`config.mk`:
```
export PLATFORM = ihp-sg13g2
export DESIGN_NAME = alu_nibble_seq_flat
export DESIGN_NICKNAME = d
export VERILOG_FILES = /design/src/rtl/alu_seq_pkg.sv /design/src/rtl/alu_nibble_seq_if.sv /design/src/rtl/alu_nibble_seq.sv /design/src/flat_wrapper.sv
export SDC_FILE = /design/constraint.sdc
export NUM_CORES = 1
export LEC_CHECK = 0
export BUFFER_PORTS_ARGS = -buffer_cell sg13g2_buf_2
export CORE_MARGIN = 20
export CORE_UTILIZATION = 45
export CTS_CLUSTER_DIAMETER = 40
export DETAILED_ROUTE_END_ITERATION = 16
export PLACE_DENSITY = 0.76
export SYNTH_ARGS = -nofsm -noshare
export SYNTH_HDL_FRONTEND = slang
export SYNTH_SLANG_ARGS = --single-unit
```
`constraint.sdc`:
```
create_clock -name clk -period 0.8 [get_ports clk]
set_input_delay 0.04 -clock clk [delete_from_list [all_inputs] [get_ports clk]]
set_output_delay 0.04 -clock clk [all_outputs]
set_load 0.05 [all_outputs]
```
`src/rtl/alu_seq_pkg.sv`:
```
`default_nettype none
// ============================================================================
// Module      : alu_seq_pkg
// Description : Shared constants and types for the nibble-serial ALU
//               sequencer: data width, nibble count, NZVC flag indices and
//               FSM state encoding. Width is selected by ALU_SEQ_WIDE_EN.
// Revision    : 1.0 - initial release
// ============================================================================
package alu_seq_pkg;

`ifdef ALU_SEQ_WIDE_EN
    localparam int unsigned c_WIDTH   = 16;
`else
    localparam int unsigned c_WIDTH   = 8;
`endif
    localparam int unsigned c_NIBBLES = c_WIDTH / 4;
    // Nibble index width; never below one bit
    localparam int unsigned c_K_W     = (c_NIBBLES > 1) ? $clog2(c_NIBBLES) : 1;

    // Flag bit positions inside the 4-bit NZVC vector
    localparam int unsigned c_FLAG_N  = 3;
    localparam int unsigned c_FLAG_Z  = 2;
    localparam int unsigned c_FLAG_V  = 1;
    localparam int unsigned c_FLAG_C  = 0;

    typedef enum logic [1:0] {
        S_IDLE = 2'd0,
        S_RUN  = 2'd1,
        S_DONE = 2'd2
    } state_t;

endpackage
`default_nettype wire

```
`src/rtl/alu_nibble_seq_if.sv`:
```
`default_nettype none
// ============================================================================
// Module      : alu_nibble_seq_if
// Description : Bundle of request/response signals and the 4-bit ALU drive
//               and return signals for alu_nibble_seq. The slave modport is
//               the sequencer; the master modport is the requester plus ALU.
// Revision    : 1.0 - initial release
// ============================================================================
interface alu_nibble_seq_if;
    // Request side
    logic                            start;
    logic [2:0]                      op;
    logic                            bank;
    logic                            cin;
    logic [alu_seq_pkg::c_WIDTH-1:0] a;
    logic [alu_seq_pkg::c_WIDTH-1:0] b;
    // Response side
    logic [alu_seq_pkg::c_WIDTH-1:0] result;
    logic                            busy;
    logic                            done;
    logic [3:0]                      flags;
    // 4-bit ALU drive
    logic [3:0]                      alu_a;
    logic [3:0]                      alu_b;
    logic [2:0]                      alu_op;
    logic                            alu_cin;
    logic                            alu_bank;
    logic                            alu_enable;
    // 4-bit ALU return (combinational)
    logic [3:0]                      alu_result;
    logic [3:0]                      alu_flags;

    modport slave (
        input  start, op, bank, cin, a, b, alu_result, alu_flags,
        output result, busy, done, flags,
               alu_a, alu_b, alu_op, alu_cin, alu_bank, alu_enable
    );

    modport master (
        output start, op, bank, cin, a, b, alu_result, alu_flags,
        input  result, busy, done, flags,
               alu_a, alu_b, alu_op, alu_cin, alu_bank, alu_enable
    );
endinterface
`default_nettype wire

```
`src/rtl/alu_nibble_seq.sv`:
```
`default_nettype none
// ============================================================================
// Module      : alu_nibble_seq
// Description : Runs a W-bit operation through an external 4-bit ALU one
//               nibble per cycle, chaining carry between nibbles and
//               assembling the W-bit result and NZVC flags.
//               Macro ALU_SEQ_WIDE_EN selects W=16 (default W=8).
//               DONE_HOLD=0 pulses done for one cycle; 1 holds it until the
//               next accepted start.
// Revision    : 1.0 - initial release
// ============================================================================
module alu_nibble_seq
    import alu_seq_pkg::*;
#(
    parameter bit DONE_HOLD = 1'b0
) (
    input  wire logic       clk,
    input  wire logic       reset_n,
    alu_nibble_seq_if.slave bus
);

    localparam logic [c_K_W-1:0] c_K_LAST = c_K_W'(c_NIBBLES - 1);

    state_t               r_state;
    state_t               w_state_nxt;
    logic [c_K_W-1:0]     r_k;
    logic [c_WIDTH-1:0]   r_a;
    logic [c_WIDTH-1:0]   r_b;
    logic [c_WIDTH-1:0]   r_result;
    logic [2:0]           r_op;
    logic                 r_bank;
    logic                 r_cin;
    logic                 r_carry;
    logic                 r_zacc;
    logic [3:0]           r_flags;

    logic                 w_accept;
    logic                 w_run;
    logic                 w_last;
    logic                 w_z_all;
    logic [c_K_W+1:0]     w_base;

    assign w_run   = (r_state == S_RUN);
    assign w_last  = (r_k == c_K_LAST);
    assign w_base  = {r_k, 2'b00};
    // Zero flag survives only if every nibble so far reported zero
    assign w_z_all = ((r_k == '0) ? 1'b1 : r_zacc) & bus.alu_flags[c_FLAG_Z];

    // State register; reset forces IDLE asynchronously
    always_ff @(posedge clk or negedge reset_n) begin
        if (!reset_n) begin
            r_state <= S_IDLE;
        end else begin
            r_state <= w_state_nxt;
        end
    end

    // Next-state decode and all outputs derived from the current state
    always_comb begin
        w_state_nxt    = r_state;
        w_accept       = 1'b0;
        bus.busy       = w_run;
        bus.done       = (r_state == S_DONE);
        bus.result     = r_result;
        bus.flags      = r_flags;
        bus.alu_enable = 1'b1;
        bus.alu_a      = 4'd0;
        bus.alu_b      = 4'd0;
        bus.alu_op     = 3'd0;
        bus.alu_cin    = 1'b0;
        bus.alu_bank   = 1'b0;

        case (r_state)
            S_IDLE: begin
                if (bus.start) begin
                    w_state_nxt = S_RUN;
                    w_accept    = 1'b1;
                end
            end
            S_RUN: begin
                bus.alu_enable = 1'b0;
                bus.alu_a      = r_a[w_base +: 4];
                bus.alu_b      = r_b[w_base +: 4];
                bus.alu_op     = r_op;
                bus.alu_bank   = r_bank;
                // Nibble 0 takes the caller's carry; later nibbles chain
                bus.alu_cin    = (r_k == '0) ? r_cin : r_carry;
                if (w_last) begin
                    w_state_nxt = S_DONE;
                end
            end
            S_DONE: begin
                if (bus.start) begin
                    w_state_nxt = S_RUN;
                    w_accept    = 1'b1;
                end else if (!DONE_HOLD) begin
                    w_state_nxt = S_IDLE;
                end
            end
            default: begin
                w_state_nxt = S_IDLE;
            end
        endcase
    end

    // Operand latch on accept, then per-nibble capture while running
    always_ff @(posedge clk or negedge reset_n) begin
        if (!reset_n) begin
            r_k      <= '0;
            r_a      <= '0;
            r_b      <= '0;
            r_op     <= 3'd0;
            r_bank   <= 1'b0;
            r_cin    <= 1'b0;
            r_carry  <= 1'b0;
            r_zacc   <= 1'b0;
            r_result <= '0;
            r_flags  <= 4'd0;
        end else if (w_accept) begin
            r_k    <= '0;
            r_a    <= bus.a;
            r_b    <= bus.b;
            r_op   <= bus.op;
            r_bank <= bus.bank;
            r_cin  <= bus.cin;
        end else if (w_run) begin
            r_result[w_base +: 4] <= bus.alu_result;
            r_carry               <= bus.alu_flags[c_FLAG_C];
            r_zacc                <= w_z_all;
            if (w_last) begin
                r_k                <= '0;
                r_flags[c_FLAG_N]  <= bus.alu_flags[c_FLAG_N];
                r_flags[c_FLAG_Z]  <= w_z_all;
                r_flags[c_FLAG_V]  <= bus.alu_flags[c_FLAG_V];
                r_flags[c_FLAG_C]  <= bus.alu_flags[c_FLAG_C];
            end else begin
                r_k <= r_k + 1'b1;
            end
        end
    end

endmodule
`default_nettype wire

```
`src/flat_wrapper.sv`:
```
// flat-port wrapper written by rule: the top's interface ports become plain ports
module alu_nibble_seq_flat import alu_seq_pkg::*;
#(
    parameter bit DONE_HOLD = 1'b0
)
  (clk, reset_n, bus_start, bus_op, bus_bank, bus_cin, bus_a, bus_b, bus_alu_result, bus_alu_flags, bus_result, bus_busy, bus_done, bus_flags, bus_alu_a, bus_alu_b, bus_alu_op, bus_alu_cin, bus_alu_bank, bus_alu_enable);
  alu_nibble_seq_if bus_i ();
  input  wire logic clk;
  input  wire logic reset_n;
  input wire logic [$bits(bus_i.start)-1:0] bus_start;
  input wire logic [$bits(bus_i.op)-1:0] bus_op;
  input wire logic [$bits(bus_i.bank)-1:0] bus_bank;
  input wire logic [$bits(bus_i.cin)-1:0] bus_cin;
  input wire logic [$bits(bus_i.a)-1:0] bus_a;
  input wire logic [$bits(bus_i.b)-1:0] bus_b;
  input wire logic [$bits(bus_i.alu_result)-1:0] bus_alu_result;
  input wire logic [$bits(bus_i.alu_flags)-1:0] bus_alu_flags;
  output wire logic [$bits(bus_i.result)-1:0] bus_result;
  output wire logic [$bits(bus_i.busy)-1:0] bus_busy;
  output wire logic [$bits(bus_i.done)-1:0] bus_done;
  output wire logic [$bits(bus_i.flags)-1:0] bus_flags;
  output wire logic [$bits(bus_i.alu_a)-1:0] bus_alu_a;
  output wire logic [$bits(bus_i.alu_b)-1:0] bus_alu_b;
  output wire logic [$bits(bus_i.alu_op)-1:0] bus_alu_op;
  output wire logic [$bits(bus_i.alu_cin)-1:0] bus_alu_cin;
  output wire logic [$bits(bus_i.alu_bank)-1:0] bus_alu_bank;
  output wire logic [$bits(bus_i.alu_enable)-1:0] bus_alu_enable;
  assign bus_i.start = bus_start;
  assign bus_i.op = bus_op;
  assign bus_i.bank = bus_bank;
  assign bus_i.cin = bus_cin;
  assign bus_i.a = bus_a;
  assign bus_i.b = bus_b;
  assign bus_i.alu_result = bus_alu_result;
  assign bus_i.alu_flags = bus_alu_flags;
  assign bus_result = bus_i.result;
  assign bus_busy = bus_i.busy;
  assign bus_done = bus_i.done;
  assign bus_flags = bus_i.flags;
  assign bus_alu_a = bus_i.alu_a;
  assign bus_alu_b = bus_i.alu_b;
  assign bus_alu_op = bus_i.alu_op;
  assign bus_alu_cin = bus_i.alu_cin;
  assign bus_alu_bank = bus_i.alu_bank;
  assign bus_alu_enable = bus_i.alu_enable;
  alu_nibble_seq #(.DONE_HOLD(DONE_HOLD)) u_core (.clk(clk), .reset_n(reset_n), .bus(bus_i));
endmodule
```
==> metrics, run 1 <==
outcome=complete, but fails checks; failing checks=setup timing; GPL Wtd Cong=0.575; Detail Route Antenna Nets=0; Max Root-Sink Buffers=2; IO Count=60; hpwl dp=between 4 and 5 mm; Worst Max-Slew Pin Slew=~240 ps; Worst setup EP type=primary output; fin. max-slew vios=0; Residual DRC=0; fin crit period=931 ps; TritonCTS clock tree=built; unrepaired setup endpoints after global routing=yes; CP peak stage delay=roughly 180 ps; Syn Area/Cell=23.5 um^2; Max FO, Critical Path=8; grt total ovfl=0; First-pass DRT Iterations=4; Fill cells=roughly 250; first-pass GRT wire length=between 9 and 10 mm; Vias/cell=approximately 5.3; WS Path Type=reg -> out; WP data required=~760 ps; most common cell after layout, fill and taps aside=buf_2; Synth Register Bits=38; CTS HTree Levels=3; core area=approximately 6100 um^2; Clock transition at path regs=40 ps; leakage=145 nW; most frequent cells in the layout=buf_2, dfrbpq_1, mux2_1, buf_8, nand2_1; Critical Path AT=around 890 ps; pin count of the biggest net entering global routing=9; synth warn=1; root buf cell=buf_4; Die Height=121 um; max-fanout violation count=0; n_taps=0; IO Port Bufs=just under 60; cts bufs inserted=9; final worst slack=-131 ps; PD cells=about 2200 nW/um^2; setup violators final=26; antenna violations before repair=0; Clock Skew=4.13 ps; Max Cap Viol=0; Initial Util=48.6%; CTS Sinks=38; vias in the first global route=about 1300; largest vdd supply drop=15.4 mV; Die ar.=~15000 um^2; post-synth net total=approximately 160; Area Growth Syn to Fin=55.1%; num rows=20; Critical Path Slowest Stage Cell=dfrbpq_1; critical path cell sequence=nand2b_2 > buf_8 > a21oi_2 > buf_8; TNS Setup=-1750 ps; Detailed Route Iter0 Violations=35; Seq/Total Area, Yosys=62.4%; Worst setup SP type=flip-flop; final net count=273; share of layout cells above drive strength 1=42.7%; Crit path top cell by count=buf_8; hold slack=12.6 ps; Yosys cell types=20; Synth Instances=127; ANT cells=0; worst-skew pair later-pin latency=approximately 220 ps; overall die width=121 um; Final Cycle Share=116%; mapped cell area=slightly below 3000 um^2; Final Hold Fails=0; Pwr Total=about 10 mW; total track usage=6.28%; Vias=1277; final wirelength=6.81 mm; FMAX=around 1100 MHz; routed length per placed instance=between 20 and 30 um; Main synth FF type=dfrbpq_1; Min-Delay Path Class=in -> reg; relative slew slack=between 90 and 100%
## sequential cells by signal, summed over array words and instances, names as in the netlist
name,flops
u_core.bus.result,8
u_core.r_op,3
u_core.r_b,8
u_core.r_cin,1
u_core.r_k,1
u_core.r_state,2
u_core.bus.flags,4
u_core.r_zacc,1
u_core.r_carry,1
u_core.r_a,8
u_core.r_bank,1
## per-stage QoR
step	util, %	instances	setup WS [ps]	instance area (um^2)
4_1_cts	68.7	221	-115	4210
3_3_place_gp	60.4	202	28.9	3710
6_report	75.4	241	-131	4620
5_1_grt	75.4	241	-203	4620
3_5_place_dp	60.5	203	-18.1	3710
2_1_floorplan	-	127	8.37	3030
## area by class of cell
class                   instances  area [um^2]  share of cell area, %
flip-flops and latches         38         1870                   40.3
repair buffers                109         1530                   33.2
multi-input cells              78         1050                   22.6
clock buffers                   9          131                   2.83
inverters                       5         38.1                  0.824
clock inverters                 2         10.9                  0.235
## synth_stat cells, types with 2 or more instances
cell	n	area [um^2]
a21oi_1	11	99.8
and2_1	4	36.3
buf_1	2	14.5
buf_8	3	70.8
dfrbpq_1	38	1860
inv_1	4	21.8
mux2_1	33	599
nand2_1	20	145
## cells by family (layout without fill, tap and decap cells)
group           Yosys count  after routing  share of synthesized area [%]
compound gates           13             13                           4.02
xor+xnor                  1              1                          0.487
buf+inv                  11            125                           4.32
flops                    38             38                           62.4
mux                      33             33                           20.1
simple gates             31             31                           8.64
## where the power goes
part	switching [mW]	internal, mW
sequential	0.364	3.87
combinational	2.42	2.51
clock	0.413	0.419
## critical path: cells and delay by family (launching register included)
kind | cells | cell delay [ps]
buf+inv | 2 | 230
flops | 1 | 180
simple gates | 1 | 160
compound gates | 1 | 90
## repair_timing
action	in CTS	in global routing
setup buffers	6	3
endpoints found under the hold margin	1	18
pin swaps	4	3
hold buffers	1	18
resized for setup	43	12
setup endpoints to repair	20	25
## path summary, 6_finish.rpt
kind | from | to | slack, ps | cells after the start
worst min-delay path | bus_a[3] | u_core.r_a[3] | 10 | 2
max in group asynchronous | reset_n | u_core.bus.result[5] | 350 | 3
worst min register to register | u_core.bus.flags[2] | u_core.bus.flags[2] | 290 | 2
worst max register to register | u_core.r_state[1] | u_core.bus.result[0] | -80 | 4
min in group asynchronous | reset_n | u_core.r_b[1] | 60 | 1
worst max-delay path | u_core.r_state[1] | bus_alu_a[1] | -130 | 4
## layer usage
metal / part of all wire [%] / up-vias / wire length (um) / track usage [%]
Metal5: 0 / - / 0 / 0
Metal2: 62 / 580 / 4230 / 17.8
Metal3: 37 / 8 / 2550 / 8.50
Metal1: - / 689 / - / -
Metal4: 0.41 / 0 / 28 / 0
No activity file was read; power rests on OpenSTA's default activity.
==> run 2: changes to the inputs <==
--- a/config.mk
+++ b/config.mk
@@ -9,8 +9,9 @@
 export CORE_MARGIN = 20
 export CORE_UTILIZATION = 45
 export CTS_CLUSTER_DIAMETER = 40
+export CTS_CLUSTER_SIZE = 6
 export DETAILED_ROUTE_END_ITERATION = 16
-export PLACE_DENSITY = 0.76
+export PLACE_DENSITY_LB_ADDON = 0.05
 export SYNTH_ARGS = -nofsm -noshare
 export SYNTH_HDL_FRONTEND = slang
 export SYNTH_SLANG_ARGS = --single-unit
==> run 2 against run 1 <==
Compared with the run above: highest routed layer unchanged; sequential power is 0.9% lower; combinational power decreased by 3%; the run still ends with setup timing unresolved; fmax up 1.8%; count of clock-buffer cells in the layout is the same; sequential cell count unchanged; register-to-register slack lost 40 ps; largest power group unchanged.
==> metrics, run 2 (synthesis results as in run 1) <==
register area=roughly 1900 um^2; overall die width=roughly 120 um; pin count of the biggest net entering global routing=9; most frequent cells in the layout=buf_2, dfrbpq_1, mux2_1, nand2_1, buf_8; final wirelength=~6.5 mm; First-pass DRT Iterations=4; Detailed Route Iter0 Violations=50; Area Growth Syn to Fin=48.8%; CTS Sinks=38; cts bufs inserted=9; final worst slack=-115 ps; IO Port Bufs=between 50 and 60; Crit path top cell by count=buf_2; GPL Wtd Cong=between 0.5 and 0.6; Psw=around 3.1 mW; PD cells=around 2200 nW/um^2; Max FO, Critical Path=8; clock power share=between 8 and 9%; grt total ovfl=0; core area=about 6000 um^2; max-fanout violation count=0; Worst setup SP type=flip-flop; Worst Max-Slew Pin Slew=about 250 ps; placed cells=200; IO Count=60; final net count=roughly 270; Max Root-Sink Buffers=2; setup violators final=49; failing checks=setup timing; share of layout cells above drive strength 1=between 40% and 50%; dpl cell area=between 3000 and 4000 um^2; Reg power frac=approximately 43%; Final Cycle Share=114%; internal power=~6.7 mW; Residual DRC=0; largest vdd supply drop=approximately 17 mV; Die ar.=14700 um^2; worst-skew pair later-pin latency=about 220 ps; CP peak stage delay=roughly 200 ps; fin crit period=915 ps; root buf cell=buf_4; Min-Delay Path Class=in -> reg; Initial Util=between 40% and 50%; vias in the first global route=~1400; outcome=complete, but fails checks; Clock Skew=approximately 3.2 ps; hpwl dp=~4.7 mm; n_taps=0; Fill cells=between 200 and 300; Clock transition at path regs=40 ps; Detail Route Antenna Nets=0; WP data required=just over 900 ps; Max Cap Viol=0; WS Path Type=reg -> reg; num rows=20; Vias/cell=5.29; Critical Path AT=~1000 ps; first-pass GRT wire length=approximately 9 mm; Combinational Power Share=48.7%; routed length per placed instance=about 27 um; Vias=between 1000 and 1500; Final Hold Fails=0; CTS HTree Levels=3; Worst setup EP type=flip-flop; FMAX=between 1000 and 1500 MHz; TritonCTS clock tree=built; fin. max-slew vios=0; relative slew slack=90.2%; total track usage=under 10%; most common cell after layout, fill and taps aside=buf_2; Design Area, Final=between 4000 and 5000 um^2; area of the multi-input gates=approximately 1000 um^2; Die Height=121 um; WL Metal4=about 54 um; unrepaired setup endpoints after global routing=yes; ANT cells=0; leakage=around 150 nW; WL Metal3=around 2.8 mm; antenna violations before repair=0; switch share=a little under a third; Critical Path Slowest Stage Cell=dfrbpq_2; wl on Metal2=~3.6 mm; Layout Cells excl Fill=roughly 240; critical path cell sequence=buf_1 > buf_2 > nor2b_2 > buf_2 > buf_8 > mux2_1
[run 2: metal layers]
layer	GRT usage, %	vias to the layer above	part of all wire [%]
Metal5	0	-	0
Metal4	0	0	0.84
Metal3	9.57	10	43
Metal2	15.3	561	56
Metal1	-	673	-
[run 2: timing repair]
action                                  4_1_cts  5_1_grt
setup buffers                                 5       10
hold buffers                                  5        4
pin swaps                                     4        2
hold endpoints to repair                      6        4
resized for setup                            44       16
endpoints found under the setup margin       35       43
[run 2: layout make-up]
cell class                 count  share of cell area [%]
sequential                    38                    42.1
timing repair buffer         103                    30.4
multi-input combinational     78                    23.6
clock buffer                   9                    2.95
inverter                       5                   0.777
clock inverter                 2                   0.245
[run 2: worst max-delay path: cells and delay by family, from the launching register on]
family                 cells  cell delay (ps)
muxes                      1              160
DFF                        1              200
buffers and inverters      4              360
and+or+nand+nor            1               80
[run 2: final timing paths]
| check | startpoint | end | slack (ps) | cells after the start |
|---|---|---|---|---|
| min in group asynchronous | reset_n | u_core.r_zacc | 60 | 1 |
| setup / recovery | u_core.r_state[0] | u_core.r_cin | -120 | 6 |
| hold / removal | bus_b[5] | u_core.r_b[5] | 8 | 2 |
| hold reg to reg | u_core.r_zacc | u_core.r_zacc | 290 | 2 |
| max in group asynchronous | reset_n | u_core.r_b[1] | 420 | 2 |
| setup reg to reg | u_core.r_state[0] | u_core.r_cin | -120 | 6 |
[run 2: stage by stage]
step	power [mW]	utilization, %	TNS (ps)	hold slack, ps	worst slack, ps
floorplan	6.79	-	0	137	8.37
global placement	7.70	59.3	0	216	16.1
detailed placement	7.77	59.4	-1430	217	-185
CTS	9.46	68.3	-1720	0.218	-110
global route	10.2	72.3	-5830	-1.04	-159
finish	9.80	72.3	-3740	7.92	-115
[run 2: power by group through the flow]
stage	Combinational [mW]	Clock [mW]	Sequential [mW]
final	4.77	0.843	4.19
after global routing	5.04	0.935	4.27
after CTS	4.40	0.859	4.21
after detailed placement	3.54	0	4.23
after global placement	3.50	0	4.20
after floorplan	2.18	0	4.61
